`src/rtl/sdram_init_controller.sv`:
```
`default_nettype none
// ============================================================================
// Module  : sdram_init_controller
// Brief   : SDRAM power-up sequencer issuing precharge-all, refreshes and mode
//           config requests. Optional ack timeout via SDRAM_INIT_TIMEOUT_EN.
// Revision: 1.0
// ============================================================================
module sdram_init_controller #(
   parameter int POWERUP_CYCLES = 20000,
   parameter int REFRESH_TIMES  = 8,
   parameter int GAP_CYCLES     = 8,
   parameter int CNT_WIDTH      = 16,
   parameter int TIMEOUT_CYCLES = 1024
) (
   input  logic clk,
   input  logic rst_n,
   input  logic sdram_inside_order_ack,
   output logic sdram_init_precharge_req,
   output logic sdram_init_refresh_req,
   output logic sdram_init_config_req,
   output logic sdram_init_done,
   output logic sdram_init_error
);

   localparam int RC_W = ($clog2(REFRESH_TIMES + 1) > 4) ? $clog2(REFRESH_TIMES + 1) : 4;

   localparam logic [CNT_WIDTH-1:0] c_POWERUP_LAST  = CNT_WIDTH'(POWERUP_CYCLES - 1);
   localparam logic [CNT_WIDTH-1:0] c_GAP_LAST      = CNT_WIDTH'(GAP_CYCLES - 1);
   localparam logic [CNT_WIDTH-1:0] c_TIMEOUT_LAST  = CNT_WIDTH'(TIMEOUT_CYCLES - 1);
   localparam logic [CNT_WIDTH-1:0] c_CNT_MAX       = '1;
   localparam logic [CNT_WIDTH-1:0] c_CNT_ONE       = CNT_WIDTH'(1);
   localparam logic [RC_W-1:0]      c_REFRESH_TIMES = RC_W'(REFRESH_TIMES);
   localparam logic [RC_W-1:0]      c_REF_ONE       = RC_W'(1);

   typedef enum logic [3:0] {
      S_POWERUP   = 4'd0,
      S_PRECHARGE = 4'd1,
      S_GAP_P     = 4'd2,
      S_REFRESH   = 4'd3,
      S_GAP_R     = 4'd4,
      S_CONFIG    = 4'd5,
      S_GAP_C     = 4'd6,
      S_DONE      = 4'd7,
      S_ERROR     = 4'd8
   } state_t;

   state_t               r_state;
   logic [CNT_WIDTH-1:0] r_cnt;
   logic [RC_W-1:0]      r_ref_cnt;
   logic                 r_pre_req;
   logic                 r_ref_req;
   logic                 r_cfg_req;
   logic                 r_done;
   logic                 r_error;

   logic [CNT_WIDTH-1:0] w_cnt_inc;
   logic                 w_ack;
   logic                 w_gap_end;
   logic                 w_timeout;

   // Saturate so a long wait never wraps the counter back to zero.
   assign w_cnt_inc = (r_cnt == c_CNT_MAX) ? r_cnt : (r_cnt + c_CNT_ONE);
   assign w_ack     = sdram_inside_order_ack;
   assign w_gap_end = (r_cnt == c_GAP_LAST);

`ifdef SDRAM_INIT_TIMEOUT_EN
   assign w_timeout = (r_cnt == c_TIMEOUT_LAST);
`else
   logic w_unused_timeout;
   assign w_unused_timeout = ^c_TIMEOUT_LAST;
   assign w_timeout        = 1'b0;
`endif

   always_ff @(posedge clk or negedge rst_n) begin
      if (!rst_n) begin
         r_state   <= S_POWERUP;
         r_cnt     <= '0;
         r_ref_cnt <= '0;
         r_pre_req <= 1'b0;
         r_ref_req <= 1'b0;
         r_cfg_req <= 1'b0;
         r_done    <= 1'b0;
         r_error   <= 1'b0;
      end else begin
         case (r_state)
            S_POWERUP: begin
               if (r_cnt == c_POWERUP_LAST) begin
                  r_state   <= S_PRECHARGE;
                  r_cnt     <= '0;
                  r_pre_req <= 1'b1;
               end else begin
                  r_cnt <= w_cnt_inc;
               end
            end
            S_PRECHARGE: begin
               if (w_ack) begin
                  r_state   <= S_GAP_P;
                  r_cnt     <= '0;
                  r_pre_req <= 1'b0;
               end else if (w_timeout) begin
                  r_state   <= S_ERROR;
                  r_cnt     <= '0;
                  r_pre_req <= 1'b0;
                  r_error   <= 1'b1;
               end else begin
                  r_cnt <= w_cnt_inc;
               end
            end
            S_GAP_P: begin
               if (w_gap_end) begin
                  r_state   <= S_REFRESH;
                  r_cnt     <= '0;
                  r_ref_req <= 1'b1;
               end else begin
                  r_cnt <= w_cnt_inc;
               end
            end
            S_REFRESH: begin
               if (w_ack) begin
                  r_state   <= S_GAP_R;
                  r_cnt     <= '0;
                  r_ref_req <= 1'b0;
                  r_ref_cnt <= r_ref_cnt + c_REF_ONE;
               end else if (w_timeout) begin
                  r_state   <= S_ERROR;
                  r_cnt     <= '0;
                  r_ref_req <= 1'b0;
                  r_error   <= 1'b1;
               end else begin
                  r_cnt <= w_cnt_inc;
               end
            end
            S_GAP_R: begin
               if (w_gap_end) begin
                  r_cnt <= '0;
                  if (r_ref_cnt < c_REFRESH_TIMES) begin
                     r_state   <= S_REFRESH;
                     r_ref_req <= 1'b1;
                  end else begin
                     r_state   <= S_CONFIG;
                     r_cfg_req <= 1'b1;
                  end
               end else begin
                  r_cnt <= w_cnt_inc;
               end
            end
            S_CONFIG: begin
               if (w_ack) begin
                  r_state   <= S_GAP_C;
                  r_cnt     <= '0;
                  r_cfg_req <= 1'b0;
               end else if (w_timeout) begin
                  r_state   <= S_ERROR;
                  r_cnt     <= '0;
                  r_cfg_req <= 1'b0;
                  r_error   <= 1'b1;
               end else begin
                  r_cnt <= w_cnt_inc;
               end
            end
            S_GAP_C: begin
               if (w_gap_end) begin
                  r_state <= S_DONE;
                  r_cnt   <= '0;
                  r_done  <= 1'b1;
               end else begin
                  r_cnt <= w_cnt_inc;
               end
            end
            S_DONE: begin
               r_done <= 1'b1;
            end
            S_ERROR: begin
               r_error <= 1'b1;
            end
            default: begin
               r_state   <= S_POWERUP;
               r_cnt     <= '0;
               r_pre_req <= 1'b0;
               r_ref_req <= 1'b0;
               r_cfg_req <= 1'b0;
            end
         endcase
      end
   end

   assign sdram_init_precharge_req = r_pre_req;
   assign sdram_init_refresh_req   = r_ref_req;
   assign sdram_init_config_req    = r_cfg_req;
   assign sdram_init_done          = r_done;
   assign sdram_init_error         = r_error;

endmodule
`default_nettype wire

```
`config.mk`:
```
export PLATFORM = asap7
export DESIGN_NAME = sdram_init_controller
export DESIGN_NICKNAME = d
export VERILOG_FILES = /design/src/rtl/sdram_init_controller.sv
export SDC_FILE = /design/constraint.sdc
export NUM_CORES = 1
export LEC_CHECK = 0
export BUFFER_PORTS_ARGS = -buffer_cell BUFx2_ASAP7_75t_R
export CORE_MARGIN = 0.75
export CORE_UTILIZATION = 59
export CORNER = BC
export DETAILED_ROUTE_END_ITERATION = 8
export HOLD_SLACK_MARGIN = 10.0
export PLACE_DENSITY = 0.79
export SLEW_MARGIN = 40
export SYNTH_ARGS = -nofsm -noshare
export SYNTH_HDL_FRONTEND = slang
export SYNTH_SLANG_ARGS = --single-unit
```
`constraint.sdc`:
```
# times in ps, capacitances in fF
create_clock -name clk -period 220 [get_ports clk]
set_input_delay 11 -clock clk [delete_from_list [all_inputs] [get_ports clk]]
set_output_delay 11 -clock clk [all_outputs]
set_load 5 [all_outputs]
```
==> metrics, run 1 <==
status finished clean; Seq cells post-synth 27; Flop pwr share 32.5%; Synth Cell Area 24.8 um2; Reg clk slew, reported paths 33 ps; RD Place Congestion 0.543; drt first-iter violations 71; CTS max path bufs 2; Int Pwr 0.000486 W; drt total wl 434 um; Worst R2R End r_cnt[0]; starting density of the core 62.1%; Max stage delay cell, worst path DFFASRHQNx1; die height 7.98 um; CTS Sinks 27; number of buffers added on ports 6; crit path buf inv count 0; # rows 23; DRC viols 0; Area Growth Syn to Fin 20.0%; CP required 246 ps; Boundary Pins 8; Chip Width 7.98 um; clock share of power 9.8%; RSZ-0062 raised after global routing no; ANT nets after route 0; first-pass GRT wire length 749 um; cells after synthesis 170; most frequent cells in the layout DFFASRHQNx1 (27), TIEHIx1 (27), BUFx3 (21); Sw Share 39.8%; Seq/Total Area, Yosys 41.3%; drt wl/cell 1.59 um; static leakage 17.4 nW; crit path time final 215 ps; most used cell, CP OR4x1; M2 WL 161 um; Max FO, Critical Path 8; Gate power share 57.7%; root buf cell BUFx2; maxcap violations 0; max-slew violation count 0; Detailed Place HPWL 332 um; via count 1781; CP Capture Type flip-flop; Tightest Pin Transition 92.6 ps; worst hold path type input port to async pin; Core ar. 39.9 um2; Fin Setup TNS 0 ps; Ys Warns 1; share of cells above drive strength 1 33.0%; ys flop type DFFASRHQNx1; # diodes 0; Largest delay share family, worst path simple AND/OR/NAND/NOR gates; Reg2Reg Depth 5; Power Total 0.000808 W; fmax 4640 MHz; r2r startpoint r_cnt[14]; worst IR drop on VDD 10.7 mV; Fill cells 193; endpoints failing setup 0; Via density 6.52; largest net degree at the start of global routing 28; grt total ovfl 0; Final Hold Viols 0; Post-synth ARST share 100%; power density cells 27200 mW/mm2; clock tree from TritonCTS done; Die ar. 63.7 um2; fin crit share 97.9%; slowest stage delay, CP 63 ps; M4 routed WL 41 um; first-pass detailed-route iteration total 2; later-pin clock latency in the skew report 38 ps; critical-path cell list OR4x1, OR4x1, AND3x2, AOI21x1, AND2x4; Psw 0.000322 W; clock skew 4.34 ps; CP Data Arrival Time 242 ps; Setup crit start kind flip-flop; Layout Nets 231; cts bufs inserted 3; CTS resizes 0; vias in the first global route 1677; WS Path Type flip-flop to flip-flop; slew margin rel. 71.1%; Syn Area/Cell 0.146 um2; M3 routed WL 226 um; Synth cell types 36; gr usage total 9.62%; H-tree levels 1; r2r setup slk 5 ps
tightest hold or removal path, cell delays in order:
cell	delay [ps]
BUFx2	10
BUFx2	12
BUFx2	11
BUFx2	38
logic make-up (layout without fill, tap and decap cells):
kind of cell / after synthesis / after routing / synth area share (%)
AND/OR/NAND/NOR: 77 / 77 / 32.3
AO/OA/AOI/OAI: 28 / 28 / 12.3
flip-flops: 27 / 27 / 41.3
buffers and inverters: 24 / 55 / 5.77
XOR/XNOR: 11 / 11 / 7.47
other: 2 / 28 / 0.353
adder cells (fa/ha/maj): 1 / 1 / 0.530
worst max-delay path by stage:
stage / start / endpoint / slack, ps / depth (start not counted)
2_1_floorplan: r_cnt[2] / r_cnt[9] / 13 / 5
4_1_cts: r_cnt[13] / r_state[0] / 7 / 6
3_5_place_dp: r_cnt[14] / r_cnt[4] / 10 / 5
3_3_place_gp: r_cnt[8] / r_cnt[4] / 14 / 5
6_report: r_cnt[14] / r_cnt[0] / 5 / 5
5_1_grt: r_cnt[14] / r_cnt[0] / 2 / 5
metal layers:
layer,global-route usage [%],vias up,share of wire (%)
M1,-,668,-
M2,22.7,994,37
M3,20.7,114,52
M4,1.24,5,9.4
M5,1.96,0,0.92
M6,0,0,0
M7,0,-,0
synth_stat cells, types with 2 or more instances:
| master | number | area, um2 |
|---|---|---|
| AND2x2 | 4 | 0.350 |
| AND2x4 | 9 | 1.31 |
| AND3x1 | 13 | 1.14 |
| AND4x1 | 5 | 0.510 |
| AND4x2 | 2 | 0.233 |
| AO21x1 | 6 | 0.525 |
| AO32x1 | 3 | 0.350 |
| AOI21x1 | 4 | 0.467 |
| BUFx2 | 3 | 0.219 |
| BUFx3 | 2 | 0.175 |
| BUFx6f | 2 | 0.292 |
| DFFASRHQNx1 | 27 | 10.2 |
| INVx1 | 17 | 0.744 |
| NAND2x1 | 7 | 0.612 |
| NOR2x1 | 7 | 0.612 |
| NOR3x1 | 2 | 0.321 |
| OA211x2 | 2 | 0.233 |
| OA21x2 | 5 | 0.510 |
| OAI21x1 | 7 | 0.816 |
| OR2x2 | 4 | 0.350 |
| OR3x1 | 8 | 0.700 |
| OR4x1 | 4 | 0.408 |
| OR4x2 | 2 | 0.233 |
| OR5x1 | 5 | 0.583 |
| XNOR2x1 | 6 | 1.05 |
| XNOR2x2 | 2 | 0.321 |
| XOR2x2 | 3 | 0.481 |
power groups by stage:
stage	logic, W	clock network [W]	registers (W)
after global placement	0.000456	0	0.000266
final	0.000466	0.0000794	0.000263
after detailed placement	0.000459	0	0.000268
after CTS	0.000464	0.0000805	0.000263
after floorplan	0.000366	0	0.000262
after global routing	0.000486	0.0000870	0.000267
stage by stage:
step	hold slack [ps]	cells	setup WS, ps	util, %	instance area, um2
2_1_floorplan	-5.90	196	13.1	-	25.9
3_3_place_gp	26.9	262	14.1	72.4	28.9
3_5_place_dp	27.1	262	9.74	72.4	28.9
4_1_cts	12.0	271	6.71	74.1	29.6
5_1_grt	15.8	273	1.53	74.5	29.7
6_report	14.2	273	4.61	74.5	29.7
what timing repair did:
item	CTS	global route
setup buffers	0	1
hold endpoints to repair	30	1
setup endpoints to repair	0	1
hold buffers	5	1
final cells by class:
cell class              count  area (um2)  area share (%)
tie cells                  28        1.22            4.12
clock buffers               4       0.292           0.981
well taps                  46        1.34            4.51
multi-input cells         117        13.0            43.8
flip-flops and latches     27        10.2            34.4
repair buffers             34        2.86            9.62
inverters                  17       0.744            2.50
state kept, by name (all words and copies together) (netlist names):
register                  flops
r_ref_cnt                     4
r_state                       3
sdram_init_config_req         1
sdram_init_precharge_req      1
sdram_init_refresh_req        1
sdram_init_done               1
r_cnt                        16
Power figures use the tool's default switching activity.
==> run 2, diff against run 1 <==
Settings changed: CORE_ASPECT_RATIO set to 0.75.
==> metrics, run 2 (synthesis gave the netlist of run 1 again) <==
slew margin rel. 73.7%; first-pass GRT wire length 737 um; RSZ-0062 raised after global routing no; top flop regs r_cnt x16, r_ref_cnt x4, r_state x3; gr usage total 9.07%; starting density of the core 61.6%; Setup crit start kind flip-flop; H-tree levels 1; later-pin clock latency in the skew report 37 ps; Fin Setup TNS 0 ps; via count 1741; Area Growth Syn to Fin 17.9%; static leakage 17.0 nW; Detailed Place HPWL 335 um; setup ws final 6.36 ps; most frequent cells in the layout DFFASRHQNx1 (27), TIEHIx1 (27), BUFx3 (18); Via density 6.62; Layout Nets 227; max-slew violation count 0; Fill cells 206; Boundary Pins 8; critical-path cell list OR4x1, OR4x1, NAND2x2, XNOR2x1, AND2x4; fin area 29.2 um2; Place WS 12.0 ps; Chip Width 8.98 um; clock tree from TritonCTS done; maxcap violations 0; power density cells 27400 mW/mm2; # diodes 0; Reg with most FFs r_cnt; CP required 245 ps; non-filler cells, final 263; share of cells above drive strength 1 31.8%; number of flip-flops in the largest register 16; CTS max path bufs 2; grt total ovfl 0; CP Data Arrival Time 239 ps; Area after DPL 28.5 um2; DRC viols 0; drt first-iter violations 34; endpoints failing setup 0; Final Hold Viols 0; drt total wl 427 um; Max stage delay cell, worst path DFFASRHQNx1; CTS Sinks 27; fin crit share 97.1%; Core ar. 40.2 um2; number of buffers added on ports 6; Die ar. 63.9 um2; drt wl/cell 1.62 um; worst hold path type input port to flip-flop; worst IR drop on VDD 9.51 mV; Max FO, Critical Path 8; ANT nets after route 0; first-pass detailed-route iteration total 4; RD Place Congestion 0.598; cts bufs inserted 3; # rows 20; DP Cell Count 254; Tightest Pin Transition 84.1 ps; Largest delay share family, worst path simple AND/OR/NAND/NOR gates; WS Path Type flip-flop to flip-flop; vias in the first global route 1624; Post-CTS Setup Bufs 0; post-layout util 72.6%; crit path buf inv count 0; slowest stage delay, CP 62 ps; clock skew 3.55 ps; Reg clk slew, reported paths 32 ps; die height 7.11 um; CP Capture Type flip-flop; largest net degree at the start of global routing 28; root buf cell BUFx2; most used cell, CP OR4x1; CTS resizes 0; fmax 4680 MHz; status finished clean; crit path time final 214 ps
## run 2: cell count changes in the layout (fill, tap and decap cells not counted)
cell	delta
BUFx3	-3
BUFx2	-1
## run 2: per-layer routing
metal	track usage [%]	wire length [um]
M7	0	0
M6	0	0
M5	1.12	3
M4	2.19	46
M3	17.6	209
M2	23.4	168
## run 2: final timing paths
| path | from | to | slack [ps] | depth (start not counted) |
|---|---|---|---|---|
| setup / recovery | r_cnt[9] | r_cnt[4] | 6 | 5 |
| hold / removal | sdram_inside_order_ack | r_state[0] | 11 | 4 |
| setup reg to reg | r_cnt[9] | r_cnt[4] | 6 | 5 |
| hold reg to reg | sdram_init_done | sdram_init_done | 38 | 1 |
| max in group asynchronous | rst_n | r_cnt[14] | 184 | 4 |
| min in group asynchronous | rst_n | r_cnt[6] | 15 | 4 |
## run 2: area by class of cell
cell class	count	area [um2]	area share [%]
clock buffer	4	0.292	0.999
inverter	17	0.744	2.55
multi-input combinational	117	13.0	44.6
sequential	27	10.2	35.0
tap	40	1.17	3.99
tie	28	1.22	4.19
timing repair buffer	30	2.52	8.64
## run 2: worst register-to-register path, stage delays in order (launching register included)
cell and delay [ps]:
DFFASRHQNx1 62, OR4x1 36, OR4x1 48, NAND2x2 22, XNOR2x1 19, AND2x4 16
## run 2: report_power, final
| group | total, W | leakage, nW | internal [W] | switching (W) |
|---|---|---|---|---|
| registers | 0.000266 | 2.97 | 0.000215 | 0.0000515 |
| clock network | 0.0000776 | 0.174 | 0.0000245 | 0.0000531 |
| logic | 0.000456 | 13.9 | 0.000241 | 0.000215 |
## run 2: timing repair
item	in CTS	in global routing
hold endpoints to repair	30	0
endpoints found under the setup margin	0	0
hold buffers	5	0
## run 2: per-stage QoR
stage	hold slack, ps	total power (W)
floorplan	-5.90	0.000628
global placement	26.9	0.000714
detailed placement	26.8	0.000721
CTS	10.1	0.000798
global route	10.5	0.000829
finish	10.8	0.000799
==> run 3, diff against run 2 <==
Settings changed: CORE_ASPECT_RATIO 0.75 to 0.9.
==> metrics, run 3 (synthesis gave the netlist of run 1 again) <==
Chip Width 8.33 um; top flop regs r_cnt x16, r_ref_cnt x4, r_state x3; crit path buf inv count 0; fin crit share 97.7%; Largest delay share family, worst path simple AND/OR/NAND/NOR gates; Die ar. 63.7 um2; Fin Setup TNS 0 ps; CTS max path bufs 2; H-tree levels 1; HP Start sdram_inside_order_ack; clock skew 4.23 ps; Detailed Place HPWL 345 um; Setup crit start kind flip-flop; WHS Endpoint sdram_init_config_req; ANT nets after route 0; via count 1726; most used cell, CP OR4x1; Tightest Pin Transition 89.3 ps; post-layout util 73.2%; Power Total 0.000829 W; Hold Path Depth 4; Core ar. 40.4 um2; clock tree from TritonCTS done; CP required 247 ps; Reg2Reg Depth 5; drt total wl 449 um; largest net degree at the start of global routing 28; later-pin clock latency in the skew report 38 ps; share of cells above drive strength 1 32.4%; die height 7.65 um; crit path time final 215 ps; Area Growth Syn to Fin 19.5%; first-pass GRT wire length 765 um; vias in the first global route 1610; maxcap violations 0; status finished clean; # rows 22; RSZ-0062 raised after global routing no; Reg clk slew, reported paths 32 ps; starting density of the core 61.3%; fmax 4650 MHz; drt first-iter violations 33; WS Path Type flip-flop to flip-flop; Post-CTS Setup Bufs 0; cts bufs inserted 3; slew margin rel. 72.1%; endpoints failing setup 0; max-slew violation count 0; Worst R2R End r_cnt[4]; CP Data Arrival Time 242 ps; grt total ovfl 0; root buf cell BUFx2; Area after DPL 28.8 um2; most frequent cells in the layout DFFASRHQNx1 (27), TIEHIx1 (27), BUFx3 (21); r2r setup slk 5 ps; fin area 29.6 um2; Max stage delay cell, worst path DFFASRHQNx1; static leakage 17.2 nW; WP depth 5; drt wl/cell 1.67 um; worst hold path type input port to flip-flop; r2r startpoint r_cnt[13]; Max FO, Critical Path 8; non-filler cells, final 269; slowest stage delay, CP 61 ps; worst IR drop on VDD 10.2 mV; critical-path cell list OR4x1, OR4x1, NAND2x2, XNOR2x1, AND2x4; DRC viols 0; first-pass detailed-route iteration total 3; number of buffers added on ports 6; DP Cell Count 260; RD Place Congestion 0.554; # diodes 0; power density cells 28000 mW/mm2; Boundary Pins 8; Via density 6.42; CTS Sinks 27; number of flip-flops in the largest register 16; Final Hold Viols 0; gr usage total 9.69%; Layout Nets 229; Reg with most FFs r_cnt; CP Capture Type flip-flop
==> run 3: changes by cell type in the layout (fill, tap and decap cells not counted), sizes merged <==
cell,previous run,this run
BUF,34,36
==> run 3: where the power goes <==
part           internal, W  switching (W)
combinational     0.000243       0.000216
sequential        0.000215      0.0000504
clock            0.0000497      0.0000552
total             0.000507       0.000322
==> run 3: cell type report <==
| cell class | count | area (um2) |
|---|---|---|
| Timing Repair Buffer | 32 | 2.64 |
| Fill cell | 209 | 10.8 |
| Clock buffer | 4 | 0.452 |
| Tap cell | 44 | 1.28 |
| Tie cell | 28 | 1.22 |
| Multi-Input combinational cell | 117 | 13.0 |
| Sequential cell | 27 | 10.2 |
| Inverter | 17 | 0.744 |
==> run 3: metal layers <==
layer,part of all wire (%),wire (um),track usage (%),up-vias
M1,-,-,-,663
M2,35,159,23.4,936
M5,0.67,3,1.24,0
M3,52,232,19.9,123
M6,0,0,0,0
M4,12,53,2.65,4
M7,0,0,0,-
==> run 3: metrics by stage <==
step / setup slack (ps) / hold WS, ps
4_1_cts: 7.81 / 12.2
6_report: 5.06 / 12.6
2_1_floorplan: 13.1 / -5.90
3_5_place_dp: 10.9 / 27.1
3_3_place_gp: 15.0 / 27.0
5_1_grt: 2.30 / 11.6
==> run 3: repair_timing <==
| item | 4_1_cts | 5_1_grt |
|---|---|---|
| resized for setup | 0 | 0 |
| hold buffers | 5 | 0 |
| endpoints found under the hold margin | 30 | 0 |
==> run 3: worst max path at each step <==
stage,end,start
final,r_cnt[4],r_cnt[13]
after global placement,r_cnt[4],r_cnt[8]
after detailed placement,r_cnt[4],r_cnt[14]
after CTS,r_cnt[4],r_cnt[13]
after floorplan,r_cnt[9],r_cnt[2]
after global routing,r_cnt[4],r_cnt[13]
==> run 3: tightest hold or removal path: cells and delay by family <==
| kind | cells | cell delay (ps) |
|---|---|---|
| buffers and inverters | 2 | 25 |
| AND/OR/NAND/NOR | 1 | 23 |
| AO/OA/AOI/OAI | 1 | 6 |
